<file path="config.mk">
export PLATFORM = asap7
export DESIGN_NAME = alu_seq
export DESIGN_NICKNAME = d
export VERILOG_FILES = /design/src/rtl/alu_pkg.sv /design/src/rtl/alu_comb_unit.sv /design/src/rtl/alu_seq.sv
export SDC_FILE = /design/constraint.sdc
export NUM_CORES = 1
export LEC_CHECK = 0
export BUFFER_PORTS_ARGS = -buffer_cell BUFx4_ASAP7_75t_R
export CAP_MARGIN = 30
export CORE_MARGIN = 1
export CORE_UTILIZATION = 25
export CORNER = BC
export DETAILED_ROUTE_END_ITERATION = 7
export GPL_ROUTABILITY_DRIVEN = 0
export PLACE_DENSITY = 0.4
export SETUP_SLACK_MARGIN = 10.0
export SYNTH_ARGS = -nofsm -noshare
export SYNTH_HDL_FRONTEND = slang
export SYNTH_SLANG_ARGS = --single-unit
export TNS_END_PERCENT = 10
</file>
<file path="constraint.sdc">
# times in ps, capacitances in fF
create_clock -name iCLK -period 360 [get_ports iCLK]
set_input_delay 72 -clock iCLK [delete_from_list [all_inputs] [get_ports iCLK]]
set_output_delay 72 -clock iCLK [all_outputs]
set_load 5 [all_outputs]
</file>
<file path="src/rtl/alu_pkg.sv">
// Shared definitions for the sequential ALU: opcodes, flag bit positions and FSM states.
package alu_pkg;

  localparam logic [3:0] OP_CLA  = 4'b0000;
  localparam logic [3:0] OP_COM  = 4'b0001;
  localparam logic [3:0] OP_SHR  = 4'b0010;
  localparam logic [3:0] OP_CSL  = 4'b0011;
  localparam logic [3:0] OP_ADD  = 4'b0100;
  localparam logic [3:0] OP_STA  = 4'b0101;
  localparam logic [3:0] OP_LDA  = 4'b0110;
  localparam logic [3:0] OP_SUB  = 4'b0111;
  localparam logic [3:0] OP_AND  = 4'b1000;
  localparam logic [3:0] OP_OR   = 4'b1001;
  localparam logic [3:0] OP_XOR  = 4'b1010;
  localparam logic [3:0] OP_SHRN = 4'b1011;
  localparam logic [3:0] OP_ROLN = 4'b1100;
  localparam logic [3:0] OP_MUL  = 4'b1101;
  localparam logic [3:0] OP_ADC  = 4'b1110;
  localparam logic [3:0] OP_ZERO = 4'b1111;

  localparam int N_B = 3;
  localparam int Z_B = 2;
  localparam int C_B = 1;
  localparam int V_B = 0;

  typedef enum logic {
    IDLE = 1'b0,
    RUN  = 1'b1
  } state_t;

endpackage

</file>
<file path="src/rtl/alu_comb_unit.sv">
// Single-cycle operation evaluation: result plus N/Z/C/V flags, purely combinational.
module alu_comb_unit
  import alu_pkg::*;
#(
  parameter int W = 8
) (
  input  logic [3:0]   opCode,
  input  logic [W-1:0] in1,
  input  logic [W-1:0] in2,
  input  logic         carryIn,
  output logic [W-1:0] result,
  output logic [3:0]   flags
);

  logic [W:0] sum_s;
  logic       carry_s;
  logic       ovf_s;

  // Opcode decode and flag derivation
  always_comb begin
    result  = {W{1'b0}};
    sum_s   = {(W+1){1'b0}};
    carry_s = 1'b0;
    ovf_s   = 1'b0;
    case (opCode)
      OP_CLA: result = {W{1'b0}};
      OP_COM: result = ~in1;
      OP_SHR: begin
        result  = {in1[W-1], in1[W-1:1]};
        carry_s = in1[0];
      end
      OP_CSL: begin
        result  = {in1[W-2:0], in1[W-1]};
        carry_s = in1[W-1];
      end
      OP_ADD, OP_ADC: begin
        sum_s   = {1'b0, in1} + {1'b0, in2} + {{W{1'b0}}, (opCode == OP_ADC) ? carryIn : 1'b0};
        result  = sum_s[W-1:0];
        carry_s = sum_s[W];
        ovf_s   = (in1[W-1] == in2[W-1]) && (sum_s[W-1] != in1[W-1]);
      end
      OP_SUB: begin
        sum_s   = {1'b0, in1} + {1'b0, ~in2} + {{W{1'b0}}, 1'b1};
        result  = sum_s[W-1:0];
        carry_s = sum_s[W];
        ovf_s   = (in1[W-1] != in2[W-1]) && (sum_s[W-1] != in1[W-1]);
      end
      OP_STA: result = in1;
      OP_LDA: result = in2;
      OP_AND: result = in1 & in2;
      OP_OR:  result = in1 | in2;
      OP_XOR: result = in1 ^ in2;
      default: result = {W{1'b0}};
    endcase
    flags      = 4'b0000;
    flags[N_B] = result[W-1];
    flags[Z_B] = (result == {W{1'b0}});
    flags[C_B] = carry_s;
    flags[V_B] = ovf_s;
  end

endmodule

</file>
<file path="src/rtl/alu_seq.sv">
// Registered ALU with start/busy/done handshake; single-cycle ops finish at acceptance,
// SHRN/ROLN/MUL iterate one bit per cycle in RUN.
module alu_seq
  import alu_pkg::*;
#(
  parameter int W   = 8,
  parameter int SHW = $clog2(W)
) (
  input  logic         iCLK,
  input  logic         iRST,
  input  logic         iSTART,
  input  logic [3:0]   iOP,
  input  logic [W-1:0] iIN1,
  input  logic [W-1:0] iIN2,
  output logic [W-1:0] oZ,
  output logic [3:0]   oFLAGS,
  output logic         oBUSY,
  output logic         oDONE
);

  localparam int CW = $clog2(W + 1);

  state_t         state_r, nextState_s;
  logic [CW-1:0]  cnt_r;
  logic [3:0]     op_r;
  logic [W-1:0]   acc_r, mplier_r, mcand_r;
  logic           carry_r;

  logic           accept_s, finish_s, isMulti_s;
  logic [W-1:0]   combRes_s;
  logic [3:0]     combFlags_s;
  logic [W:0]     mulSum_s;
  logic [W-1:0]   stepAcc_s, stepMplier_s;
  logic           stepCarry_s;
  logic [W-1:0]   runRes_s;
  logic [3:0]     runFlags_s;

  alu_comb_unit #(.W(W)) uComb (
    .opCode  (iOP),
    .in1     (iIN1),
    .in2     (iIN2),
    .carryIn (oFLAGS[C_B]),
    .result  (combRes_s),
    .flags   (combFlags_s)
  );

  // Next-state logic and acceptance/finish strobes
  always_comb begin
    nextState_s = state_r;
    accept_s    = 1'b0;
    finish_s    = 1'b0;
    isMulti_s   = (iOP == OP_SHRN) || (iOP == OP_ROLN) || (iOP == OP_MUL);
    case (state_r)
      IDLE: begin
        if (iSTART) begin
          accept_s    = 1'b1;
          nextState_s = isMulti_s ? RUN : IDLE;
        end else begin
          nextState_s = IDLE;
        end
      end
      RUN: begin
        if (cnt_r == {CW{1'b0}}) begin
          finish_s    = 1'b1;
          nextState_s = IDLE;
        end else begin
          nextState_s = RUN;
        end
      end
      default: nextState_s = IDLE;
    endcase
  end

  // State register
  always_ff @(posedge iCLK) begin
    if (iRST) begin
      state_r <= IDLE;
    end else begin
      state_r <= nextState_s;
    end
  end

  // One bit-step of the iterative datapath; MUL keeps {acc_r, mplier_r} as the product
  always_comb begin
    mulSum_s     = {(W+1){1'b0}};
    stepAcc_s    = acc_r;
    stepMplier_s = mplier_r;
    stepCarry_s  = carry_r;
    case (op_r)
      OP_SHRN: begin
        stepAcc_s   = {acc_r[W-1], acc_r[W-1:1]};
        stepCarry_s = acc_r[0];
      end
      OP_ROLN: begin
        stepAcc_s   = {acc_r[W-2:0], acc_r[W-1]};
        stepCarry_s = acc_r[W-1];
      end
      OP_MUL: begin
        mulSum_s     = {1'b0, acc_r} + (mplier_r[0] ? {1'b0, mcand_r} : {(W+1){1'b0}});
        stepAcc_s    = mulSum_s[W:1];
        stepMplier_s = {mulSum_s[0], mplier_r[W-1:1]};
      end
      default: stepAcc_s = acc_r;
    endcase
  end

  // Final result and flags of a multi-cycle op
  always_comb begin
    runFlags_s = 4'b0000;
    if (op_r == OP_MUL) begin
      runRes_s         = mplier_r;
      runFlags_s[C_B]  = (acc_r != {W{1'b0}});
    end else begin
      runRes_s         = acc_r;
      runFlags_s[C_B]  = carry_r;
    end
    runFlags_s[N_B] = runRes_s[W-1];
    runFlags_s[Z_B] = (runRes_s == {W{1'b0}});
  end

  // Operand latch, counter and iterative datapath registers
  always_ff @(posedge iCLK) begin
    if (iRST) begin
      op_r     <= 4'b0000;
      acc_r    <= {W{1'b0}};
      mplier_r <= {W{1'b0}};
      mcand_r  <= {W{1'b0}};
      carry_r  <= 1'b0;
      cnt_r    <= {CW{1'b0}};
    end else if (accept_s) begin
      op_r     <= iOP;
      acc_r    <= (iOP == OP_MUL) ? {W{1'b0}} : iIN1;
      mplier_r <= iIN2;
      mcand_r  <= iIN1;
      carry_r  <= 1'b0;
      cnt_r    <= (iOP == OP_MUL) ? CW'(W) : CW'(iIN2[SHW-1:0]);
    end else if ((state_r == RUN) && !finish_s) begin
      acc_r    <= stepAcc_s;
      mplier_r <= stepMplier_s;
      carry_r  <= stepCarry_s;
      cnt_r    <= cnt_r - CW'(1);
    end else begin
      cnt_r    <= cnt_r;
    end
  end

  // Output registers: result/flags only change when an op completes
  always_ff @(posedge iCLK) begin
    if (iRST) begin
      oZ     <= {W{1'b0}};
      oFLAGS <= 4'b0000;
      oBUSY  <= 1'b0;
      oDONE  <= 1'b0;
    end else begin
      oDONE <= 1'b0;
      if (accept_s && !isMulti_s) begin
        oZ     <= combRes_s;
        oFLAGS <= combFlags_s;
        oDONE  <= 1'b1;
        oBUSY  <= 1'b0;
      end else if (accept_s) begin
        oBUSY  <= 1'b1;
      end else if (finish_s) begin
        oZ     <= runRes_s;
        oFLAGS <= runFlags_s;
        oDONE  <= 1'b1;
        oBUSY  <= 1'b0;
      end else begin
        oBUSY  <= oBUSY;
      end
    end
  end

endmodule

</file>
# Yosys cells after proc, flatten, opt, wreduce, memory -nomap -nowiden
# Index checks and enable logic that the tools add are counted.
[totals]
regBits = 48
latch_bits = 0
ram_bits = 0
romBits = 0
input_bits = 23
output_inout_bits = 14
wordCells = 111
memories = 0
[op_classes]
addsub = 6
mul = 0
div = 0
magnitude_cmp = 0
n_eq_ne = 23
shift = 0
mux = 37
bitwise = 6
reduce_logical = 27
[ops]
columns = ["operator", "count"]
rows = [
  ["8-bit two-way mux", 11],
  ["8-bit case mux with 10 select lines", 1],
  ["4-bit equality test (second input constant)", 10],
  ["8-bit by 8-bit adder with 9-bit output", 3],
  ["4-bit two-way mux", 6],
  ["8-bit case mux with 3 select lines", 1],
  ["4-bit by 3-bit equality test with 1-bit output (second input constant)", 4],
  ["8-bit zero test", 2],
  ["8-bit NOT", 2],
  ["1-bit two-way mux", 14],
  ["2-bit nonzero test", 5],
  ["9-bit by 1-bit adder with 9-bit output", 1],
  ["9-bit by 1-bit adder with 9-bit output (second input constant)", 1],
  ["8-bit bitwise AND", 1],
  ["4-bit by 2-bit equality test with 1-bit output (second input constant)", 2],
  ["8-bit OR", 1],
  ["2-bit AND reduction", 4],
  ["8-bit nonzero test", 1],
  ["8-bit XOR", 1],
  ["1-bit case mux with 2 select lines", 3],
  ["2-bit OR reduction", 3],
  ["4-bit by 1-bit equality test with 1-bit output (second input constant)", 1],
  ["1-bit logical AND", 4],
  ["4-bit zero test", 1],
  ["12 further kinds", 16],
]

# Logic depth before layout (Yosys ltp)
# Gate-level depths: netlist of the first run.
[depth]
depth_word = 7
depth_mapped = 14
mapped_depth_nobuf = 13

# By module
# From an unflattened synthesis of the first run, not the netlist that was laid out.
[unflattened]
cells_unflattened = 655
area_unflattened_um2 = 74.956
[by_module_without_submodules]
columns = ["module", "instances", "cells_per_inst", "area_each_um2", "seq_area_each_um2"]
rows = [
  ["alu_seq", 1, 423, 50.811, 13.997],
  ["alu_comb_unit", 1, 232, 24.144, 0.000],
]

# Worst setup path before layout of the first run
# No wires, ideal clock.
[synth_path]
path_type = "flip-flop to flip-flop"
start = "register acc_r[1]"
end = "register acc_r[5]"
setup_ps = 15.3
arrival_ps = 352.6
t_required_ps = 344.7
path_slack_ps = -7.9
stages_incl_launch_ff = 14
n_path_buf = 1
period_less_slack_ps = 367.9
path_cell_list = "DFFHQNx1 BUFx2 OR4x1 OA211x2 OA33x2 AO21x1 MAJx2 FAx1 FAx1 OR2x2 OA211x2 AOI21x1 AO221x1 AND3x1"
[synth_between]
elab_chain_len = 4
[synth_rtl]
columns = ["element", "line", "text"]
rows = [
  ["start, declared", "alu_seq.sv:26", "logic [W-1:0] acc_r, mplier_r, mcand_r;"],
  ["start signal, assigned", "alu_seq.sv:125", "acc_r <= {W{1'b0}};"],
  ["start signal, assigned", "alu_seq.sv:132", "acc_r <= (iOP == OP_MUL) ? {W{1'b0}} : iIN1;"],
  ["start signal, assigned", "alu_seq.sv:138", "acc_r <= stepAcc_s;"],
  ["8-bit by 8-bit adder with 9-bit output", "alu_seq.sv:99", "mulSum_s = {1'b0, acc_r} + (mplier_r[0] ? {1'b0, mcand_r} : {(W+1){1'b0}});"],
  ["8-bit case mux with 3 select lines", "alu_seq.sv:89", "case (op_r)"],
  ["8-bit two-way mux", "alu_seq.sv:137", "end else if ((state_r == RUN) && !finish_s) begin"],
  ["8-bit two-way mux", "alu_seq.sv:130", "end else if (accept_s) begin"],
]
# No other way between the ends. The select of a mux whose other input is x is not followed.
# A chain may end at the register's enable or synchronous reset.

# Worst setup path after layout of the first run
# Same ends and word-level chain as after synthesis.

==> summary.md, run 1 <==
| Metric | Value |
|---|---|
| Mapped Area | 66.75 um^2 |
| Yosys warning total | 1 |
| Post-synth top area share | 0.2053 |
| WS Path Type | reg -> reg |
| Clock transition at path regs | around 24 ps |
| MaxCap Viol Count | 0 |
| WP data arrival | ~380 ps |
| Final core occ | 0.2752 |
| Post-synthesis average cell area | about 0.12 um^2 |
| Worst-path maximum fanout | 5 |
| Crit path required time | about 400 ps |
| Worst Skew | ~4.5 ps |
| Reg area | 13.72 um^2 |
| Netlist cell types | 50 |
| Die footprint | about 340 um^2 |
| IO Pins | 37 |
| CTS Buf Count | 5 |
| Die W | roughly 18 um |
| RSZ-0062 raised after global routing | no |
| Share of cells above drive strength 1 | 0.4146 |
| Clock Tree Root | BUFx4 |
| Routed Antenna Nets | 0 |
| Area of the multi-input gates | approximately 46 um^2 |
| IO Port Bufs | 36 |
| Setup violators final | 0 |
| Worst-Skew Late Latency | between 40 and 50 ps |
| Main synth FF type | DFFHQNx1 |
| Hold Crit Class | in -> reg |
| Largest area contributor in the netlist | DFFHQNx1 |
| Nets | ~600 |
| Grt ovf | 0 |
| Core ar. | 264.2 um^2 |
| Largest net degree at the start of global routing | 43 |
| Layout area overhead | 8.913% |
| Crit end category | register |
| Via Count | roughly 5,400 |
| Synthesized instance count | 561 |
| Max-slew violations | 0 |
| CTS HTree Levels | 2 |
| Via density | between 7 and 8 |
| Startpoint types | register |
| Final Hold Fails | 0 |
| Mean routed wirelength per cell | roughly 2.7 um |
| CTS sink count | between 40 and 50 |
| Residual DRC | 0 |
| Final WL | roughly 1900 um |
| Cell Pwr Density | between 8000 and 9000 nW/um^2 |
| TritonCTS clock tree | done |
| Dpl hpwl | 1412 um |
| Period utilization | 0.9430 |
| N_diodes | 0 |
| First-pass GRT wire length | 2804 um |
| Least-Margin Pin Slew | ~100 ps |
| Register area share after synthesis | 0.2053 |
| Switching share of power | 0.3478 |
| Vias in the first global route | about 5,000 |
| 1st-iter DRT viols | between 150 and 200 |
| Status | finished, final reports clean |
| Sw Pwr | about 230 uW |
| Internal Power | about 420 uW |
| TNS Setup | 0 ps |
| Fin Hold WS | 42.94 ps |
| # hold bufs at CTS | 0 |
| Die height | 18.34 um |
| Sequential share of power | 0.357 |
| F_max | ~2900 MHz |
| Static leakage power | 0.04769 uW |
| Ys async rst share | 0 |
| IR drop worst, VDD | approximately 2.8 mV |
| Initial Util | 0.2526 |
| Ranking of synthesized cells by area | DFFHQNx1 (21%), NAND2x1 (6.8%), OA211x2 (6.8%) |
| FF+latch count, synth | 47 |
| Clock power share | 0.242 |
| Row cnt | 60 |
| Gr usage total | 0.06525 |
| Clock Path Buffers | 2 |
| Combinational Power Share | 0.401 |
| Syn nets | slightly below 600 |
| Fillers | approximately 1,300 |
| Relative slew slack | 0.6926 |
| DR pass1 iterations | 4 |
| Crit path time final | 339.5 ps |
[metrics by stage]
step | instance area, um^2 | setup WS, ps | total power [uW] | instances
2_1_floorplan | 66.76 | 10.91 | 458.1 | 561
3_3_place_gp | 70.92 | 9.669 | 499.6 | 682
3_5_place_dp | 70.92 | 7.735 | 498.8 | 682
4_1_cts | 72.33 | 11.69 | 652.7 | 690
5_1_grt | 72.70 | 9.795 | 670.9 | 694
6_report | 72.70 | 20.52 | 649.8 | 694
[worst max-delay path, stage by stage (launching register included)]
cell	delay (ps)
DFFHQNx2	51
OR4x1	26
OA211x2	25
OA33x2	32
AO21x1	18
MAJx2	23
FAx1	27
FAx1	37
OR2x2	20
OA211x2	26
AOI21x1	9
AO221x1	18
AND3x1	18
[synth_stat cells (4+ instances only)]
master,count
AND2x4,4
NAND2x1,52
AND3x1,26
AOI211x1,5
FAx1,6
OAI22x1,4
OA211x2,39
OR2x2,10
MAJx2,16
AO221x1,25
BUFx6f,5
XOR2x2,10
OR4x1,6
AO21x1,42
BUFx3,7
AOI21x1,9
AND2x2,41
DFFHQNx1,47
XNOR2x2,16
AND4x1,8
BUFx2,36
OA21x2,16
AO32x1,14
NOR2x1,10
AO222x2,4
INVx1,49
AO22x1,8
OR3x1,14
[per-layer routing]
layer  wire length, um  global-route usage
M2                 838              0.1657
M3                 868              0.1241
M4                  98             0.01229
M5                  47             0.01614
M6                   0                   0
M7                   0                   0
[repair_timing]
item / in CTS / in global routing
endpoints found under the hold margin: 0 / 0
setup buffers: 0 / 4
gates resized for setup: 0 / 1
endpoints found under the setup margin: 0 / 1
[power groups by stage]
| stage | registers [uW] | clock network [uW] | logic [uW] |
|---|---|---|---|
| 5_1_grt | 233 | 166 | 272 |
| 3_3_place_gp | 239 | 0 | 260 |
| 2_1_floorplan | 235 | 0 | 223 |
| 4_1_cts | 232 | 161 | 260 |
| 6_report | 232 | 157 | 261 |
| 3_5_place_dp | 239 | 0 | 260 |
[cells by family after synthesis]
kind of cell	synth area share
compound gates	0.3268
fa+ha+maj	0.04980
flops	0.2053
buf+inv	0.1042
simple gates	0.2462
xor+xnor	0.06772
[path summary, 6_finish.rpt]
kind	to	cells after the start	slack, ps	startpoint
worst max-delay path	acc_r[5]	12	21	acc_r[1]
worst min-delay path	mplier_r[3]	2	43	iRST
worst max register to register	acc_r[5]	12	21	acc_r[1]
worst min register to register	oFLAGS[0]	2	50	oFLAGS[0]
[cells in the final DEF, fill, tap and decap left out, drive strengths merged, types with 4 or more instances in the layout]
master  instances
BUF            62
INV            54
NAND2          52
DFFHQN         47
AND2           45
AO21           42
OA211          39
AND3           27
AO221          25
XNOR2          17
OA21           16
MAJ            16
AO32           15
OR3            14
NOR2           11
XOR2           11
OR2            10
AOI21           9
AO22            8
AND4            8
OR4             6
FA              6
AOI211          5
AO222           4
OAI22           4
[registers in the layout, indices dropped and copies added (netlist names)]
register and cells:
mplier_r 8, op_r 4, carry_r 1, cnt_r 4, oDONE 1, oFLAGS 3
oZ 8, state_r 1, oBUSY 1, mcand_r 8, acc_r 8
[cell type report]
| cell class | instances | area share |
|---|---|---|
| multi-input cells | 410 | 0.6340 |
| flip-flops and latches | 47 | 0.1887 |
| repair buffers | 56 | 0.07541 |
| well taps | 120 | 0.04813 |
| inverters | 53 | 0.03430 |
| clock buffers | 6 | 0.01304 |
| clock inverters | 2 | 0.006418 |
Power figures use the tool's default switching activity.
==> run 2, diff against run 1 <==
==> constraint.sdc (replaced) <==
# times in ps, capacitances in fF
create_clock -name iCLK -period 360 [get_ports iCLK]
set_input_delay 18 -clock iCLK [delete_from_list [all_inputs] [get_ports iCLK]]
set_output_delay 18 -clock iCLK [all_outputs]
set_load 5 [all_outputs]
==> run 2 against run 1 <==
Against the previous run: critical path depth did not move; sequential share of layout area rose by 0.30 points; clock-buffer cell count did not move; combinational power barely moved; via count rose by 0.52%; critical path type unchanged; total power fell by 7.1%.
==> summary.md, run 2 (synthesis results as in run 1) <==
| Metric | Value |
|---|---|
| Status | finished, final reports clean |
| Setup violators final | 0 (unchanged) |
| Via Count | 5,381 (+0.52%) |
| Routed length on M4 | 111 um (+13%) |
| WS Path Type | reg -> reg |
| Period utilization | 0.9453 (+0.002266) |
| Static leakage power | 0.04669 uW (-2.1%) |
| Clock Tree Root | BUFx4 |
| Crit path required time | 398 ps (-2 ps) |
| Mean routed wirelength per cell | 2.778 um (+4.1%) |
| Die W | 18.34 um (unchanged) |
| Worst Skew | 2.682 ps (-1.835 ps) |
| Crit end category | register |
| Nets | 596 (-1.0%) |
| TritonCTS clock tree | done |
| DR pass1 iterations | 4 (unchanged) |
| F_max | 2939 MHz (-0.24%) |
| Vias in the first global route | 4,847 (-2.4%) |
| N_diodes | 0 (unchanged) |
| TNS Setup | 0 ps (unchanged) |
| Share of cells above drive strength 1 | 0.4085 (-0.006183) |
| IR drop worst, VDD | 2.911 mV (+4.5%) |
| Final WL | 1911 um (+3.2%) |
| Layout area overhead | 7.231% |
| Routed Antenna Nets | 0 (unchanged) |
| Core ar. | 264.2 um^2 (unchanged) |
| MaxCap Viol Count | 0 (unchanged) |
| Dpl hpwl | 1406 um (-0.41%) |
| Relative slew slack | 0.6981 (+0.005499) |
| Hold Crit Class | in -> reg |
| Gr usage total | 0.06681 (+0.001552) |
| IO Port Bufs | 36 (unchanged) |
| Commonest non-fill, non-tap cell in the layout | NAND2x1 |
| 1st-iter DRT viols | 250 (+57%) |
| Die height | 18.34 um (unchanged) |
| Grt ovf | 0 (unchanged) |
| RSZ-0062 raised after global routing | no |
| Largest net degree at the start of global routing | 43 (unchanged) |
| IO Pins | 37 (unchanged) |
| Residual DRC | 0 (unchanged) |
| Crit path time final | 340.3 ps (+0.8158 ps) |
| First-pass GRT wire length | 2828 um (+0.86%) |
| Startpoint types | register |
| Fin Hold WS | 2.185 ps (-40.75 ps) |
| CTS Buf Count | 5 (unchanged) |
| WP data arrival | 378 ps (about the same) |
| Max-slew violations | 0 (unchanged) |
| Final Hold Fails | 0 (unchanged) |
| Clock transition at path regs | 21 ps (-3 ps) |
| Least-Margin Pin Slew | 96.61 ps (-1.760 ps) |
| Via density | 7.821 (+1.4%) |
| Cell Pwr Density | 8437 nW/um^2 (-5.6%) |
| CTS sink count | 47 (unchanged) |
| Die footprint | 336.3 um^2 (unchanged) |
| Most frequent cells in the layout | NAND2x1 (52), INVx1 (49), DFFHQNx1 (46) |
| DRT M2 WL | 862 um (+2.9%) |
| Worst-path maximum fanout | 6 (+1) |
| WL M3 | 894 um (+3.0%) |
| Initial Util | 0.2526 (unchanged) |
| Row cnt | 60 (unchanged) |
| Clock Path Buffers | 2 (unchanged) |
| Worst-Skew Late Latency | 45 ps (-3 ps) |
| CTS HTree Levels | 2 (unchanged) |
[run 2: cell count changes in the layout (fill, tap and decap cells not counted)]
cell	delta
CKINVDCx6p67	-1
BUFx6f	-1
INVx3	+2
BUFx3	-8
BUFx24	-1
BUFx2	+3
BUFx12f	+1
INVx6	-1
[run 2: critical path, cell delays in order, from the launching register on]
cell and delay [ps]:
DFFHQNx2 52, OR4x1 27, OA211x2 26, OA33x2 33, AO21x1 18, MAJx2 22
FAx1 26, FAx1 36, OR2x2 19, OA211x2 26, AOI21x1 9, AO221x1 18
AND3x1 18
[run 2: final cells by class]
class | count | area [um^2]
Clock buffer | 6 | 0.5832
Clock inverter | 2 | 0.1458
Fill cell | 1224 | 192.6
Inverter | 53 | 2.493
Multi-Input combinational cell | 410 | 46.09
Sequential cell | 47 | 13.72
Tap cell | 120 | 3.499
Timing Repair Buffer | 50 | 5.045
[run 2: worst paths after layout]
| check | start | end | slack (ps) | depth (start not counted) |
|---|---|---|---|---|
| worst max-delay path | acc_r[1] | acc_r[5] | 20 | 12 |
| worst min-delay path | iRST | mplier_r[3] | 2 | 3 |
| worst max register to register | acc_r[1] | acc_r[5] | 20 | 12 |
| worst min register to register | oFLAGS[0] | oFLAGS[0] | 50 | 2 |
[run 2: per-layer routing]
metal  up-vias  global-route usage  part of all wire
M1        2024                   -                 -
M2        3067              0.1700              0.45
M3         256              0.1297              0.47
M4          34             0.01068             0.058
M5           0             0.01448             0.023
M6           0                   0                 0
M7           -                   0                 0
[run 2: where the power goes]
group / internal [uW] / total, uW / switching [uW]
Clock: 40.1 / 112 / 71.5
Combinational: 131 / 260 / 130
Sequential: 215 / 232 / 16.7
[run 2: repair_timing]
action                     in CTS  in global routing
hold endpoints to repair        5                  0
hold buffers                    2                  0
setup buffers                   0                  2
resized for setup               0                  1
setup endpoints to repair       0                  1
[run 2: through the flow]
step	instances	instance area [um^2]	total power, uW	worst slack [ps]	utilization
after global routing	688	71.57	624.7	10.03	0.2709
after CTS	685	71.12	606.0	14.71	0.2692
after global placement	675	70.25	498.4	14.53	0.2659
after floorplan	561	66.76	458.1	10.91	-
final	688	71.57	603.9	19.70	0.2709
after detailed placement	675	70.25	497.8	14.90	0.2659
==> run 3, diff against run 2 <==
PLACE_DENSITY = 0.39   (was 0.4)
REMOVE_ABC_BUFFERS = 1   (was unset)
clock period = 350 ps   (was 360 ps; I/O delays follow)
==> run 3 against run 2 <==
Against the previous run: final cell count rose by 0.44%; largest cell class unchanged; die area did not move; first-iteration DRC count fell by 43%; wire length rose by 0.21%.
==> summary.md, run 3 (synthesis results as in run 1) <==
| Metric | Value |
|---|---|
| F_max | 3015 MHz (+2.6%) |
| Worst r2r path cells | 12 (unchanged) |
| Worst-path maximum fanout | 4 (-2) |
| Grt ovf | 0 (unchanged) |
| CTS HTree Levels | 2 (unchanged) |
| Status | finished, final reports clean |
| Cell Pwr Density | 9060 nW/um^2 (+7.4%) |
| Pre-CTS WS | 5.885 ps (-9.016 ps) |
| Cts repair resizes | 0 (unchanged) |
| Share of cells above drive strength 1 | 0.4098 (+0.001357) |
| Core ar. | 264.2 um^2 (unchanged) |
| 1st-iter DRT viols | 142 (-43%) |
| Crit path time final | 331.6 ps (-8.666 ps) |
| Crit end category | register |
| Max-slew violations | 0 (unchanged) |
| Cell Chain, Critical Path | OR4x1 > OA211x2 > OA33x2 > AO21x1 > MAJx2 > FAx1 > FAx1 > OR2x2 > OA211x2 > AOI21x1 > AO221x1 > AND3x1 |
| CTS Buf Count | 5 (unchanged) |
| Hold EP | mcand_r[0] |
| IR drop worst, VDD | 3.241 mV (+11%) |
| Largest net degree at the start of global routing | 43 (unchanged) |
| Commonest non-fill, non-tap cell in the layout | NAND2x1 |
| Final core occ | 0.2726 (+0.001656) |
| Area of the multi-input gates | 46.09 um^2 (unchanged) |
| Layout area overhead | 7.886% |
| Residual DRC | 0 (unchanged) |
| Relative slew slack | 0.6887 (-0.009412) |
| IO Pins | 37 (unchanged) |
| Nets | 600 (+0.67%) |
| Mean routed wirelength per cell | 2.771 um (-0.23%) |
| Buffers & Inverters on Critical Path | 0 (unchanged) |
| Static leakage power | 0.04720 uW (+1.1%) |
| Clock Tree Root | BUFx4 |
| Worst-Skew Late Latency | 45 ps (about the same) |
| WP data arrival | 369 ps (-9 ps) |
| Hold_sp | iIN1[0] |
| Die W | 18.34 um (unchanged) |
| Most frequent cells in the layout | NAND2x1 (52), INVx1 (49), DFFHQNx1 (47) |
| MaxCap Viol Count | 0 (unchanged) |
| RSZ-0062 raised after global routing | yes |
| Period utilization | 0.9475 (+0.002248) |
| Via density | 7.984 (+2.1%) |
| Slowest stage delay, CP | 47 ps (-5 ps) |
| IO Port Bufs | 36 (unchanged) |
| RR Startpoint | mcand_r[0] |
| Fillers | 1,226 (+0.16%) |
| Die height | 18.34 um (unchanged) |
| Critical path's top delay family | compound AO/OA/AOI/OAI gates |
| Setup violators final | 0 (unchanged) |
| Die footprint | 336.3 um^2 (unchanged) |
| Initial Util | 0.2526 (unchanged) |
| N_diodes | 0 (unchanged) |
| Worst Skew | 3.532 ps (+0.8495 ps) |
| Clock transition at path regs | 22 ps (about the same) |
| RR Endpoint | acc_r[5] |
| Row cnt | 60 (unchanged) |
| Dpl hpwl | 1422 um (+1.2%) |
| Crit path required time | 388 ps (-10 ps) |
| Vias in the first global route | 4,784 (-1.3%) |
| Final Hold Fails | 0 (unchanged) |
| Worst setup margin | 18.37 ps (-1.334 ps) |
| Crit-path slowest cell | DFFHQNx1 |
| Clock Path Buffers | 2 (unchanged) |
| Gr usage total | 0.06723 (+0.0004228) |
| TritonCTS clock tree | done |
| DR pass1 iterations | 4 (unchanged) |
| Reg area | 13.71 um^2 (-0.11%) |
| Worst hold stages | 2 (-1) |
| R2R Setup Slk | 18 ps (about the same) |
| First-pass GRT wire length | 2844 um (+0.57%) |
| Routed Antenna Nets | 0 (unchanged) |
| Startpoint types | register |
| Least-Margin Pin Slew | 99.62 ps (+3.012 ps) |
| WS Path Type | reg -> reg |
| Hold Crit Class | in -> reg |
| Final WL | 1915 um (+0.21%) |
| Via Count | 5,517 (+2.5%) |
| CTS sink count | 47 (unchanged) |
run 3: how the worst max path moves through the flow:
stage / startpoint / endpoint / slack (ps) / cells after the start
after CTS: mcand_r[0] / acc_r[5] / 12 / 12
after floorplan: mplier_r[0] / acc_r[5] / -24 / 12
after global routing: mcand_r[0] / acc_r[5] / 8 / 12
after global placement: mcand_r[0] / acc_r[5] / 7 / 12
after detailed placement: mcand_r[0] / acc_r[5] / 6 / 12
final: mcand_r[0] / acc_r[5] / 18 / 12
run 3: report_power, final:
group          internal (uW)  leakage, uW  switching [uW]  total, uW
combinational            134       0.0387             134        268
clock                   74.0     0.000886            72.6        147
sequential               221      0.00759            16.4        238
total                    429       0.0472             223        652
run 3: metal layers:
| metal | wire length, um | GRT usage |
|---|---|---|
| M7 | 0 | 0 |
| M6 | 0 | 0 |
| M5 | 32 | 0.01270 |
| M4 | 123 | 0.01195 |
| M3 | 906 | 0.1310 |
| M2 | 852 | 0.1713 |
run 3: per-stage QoR:
step           std cells  TNS (ps)  cell area, um^2  hold slack (ps)  total power (uW)
6_report             691         0            72.01            3.539             652.4
5_1_grt              691         0            72.01            1.835             673.1
4_1_cts              690         0            71.92            1.306             656.5
3_5_place_dp         679         0            70.60            37.35             512.0
3_3_place_gp         679         0            70.60            37.22             512.8
2_1_floorplan        510    -37.25            62.29            12.23             445.5
run 3: cell type report:
type | count | area share
Multi-Input combinational cell | 410 | 0.6400
Tap cell | 120 | 0.04859
Clock buffer | 6 | 0.01316
Clock inverter | 1 | 0.001012
Sequential cell | 47 | 0.1903
Inverter | 53 | 0.03462
Timing Repair Buffer | 54 | 0.07228
run 3: what timing repair did:
| action | in CTS | in global routing |
|---|---|---|
| pin swaps | 1 | 5 |
| setup endpoints to repair | 1 | 1 |
| hold buffers | 3 | 0 |
| setup buffers | 1 | 1 |
| hold endpoints to repair | 5 | 0 |
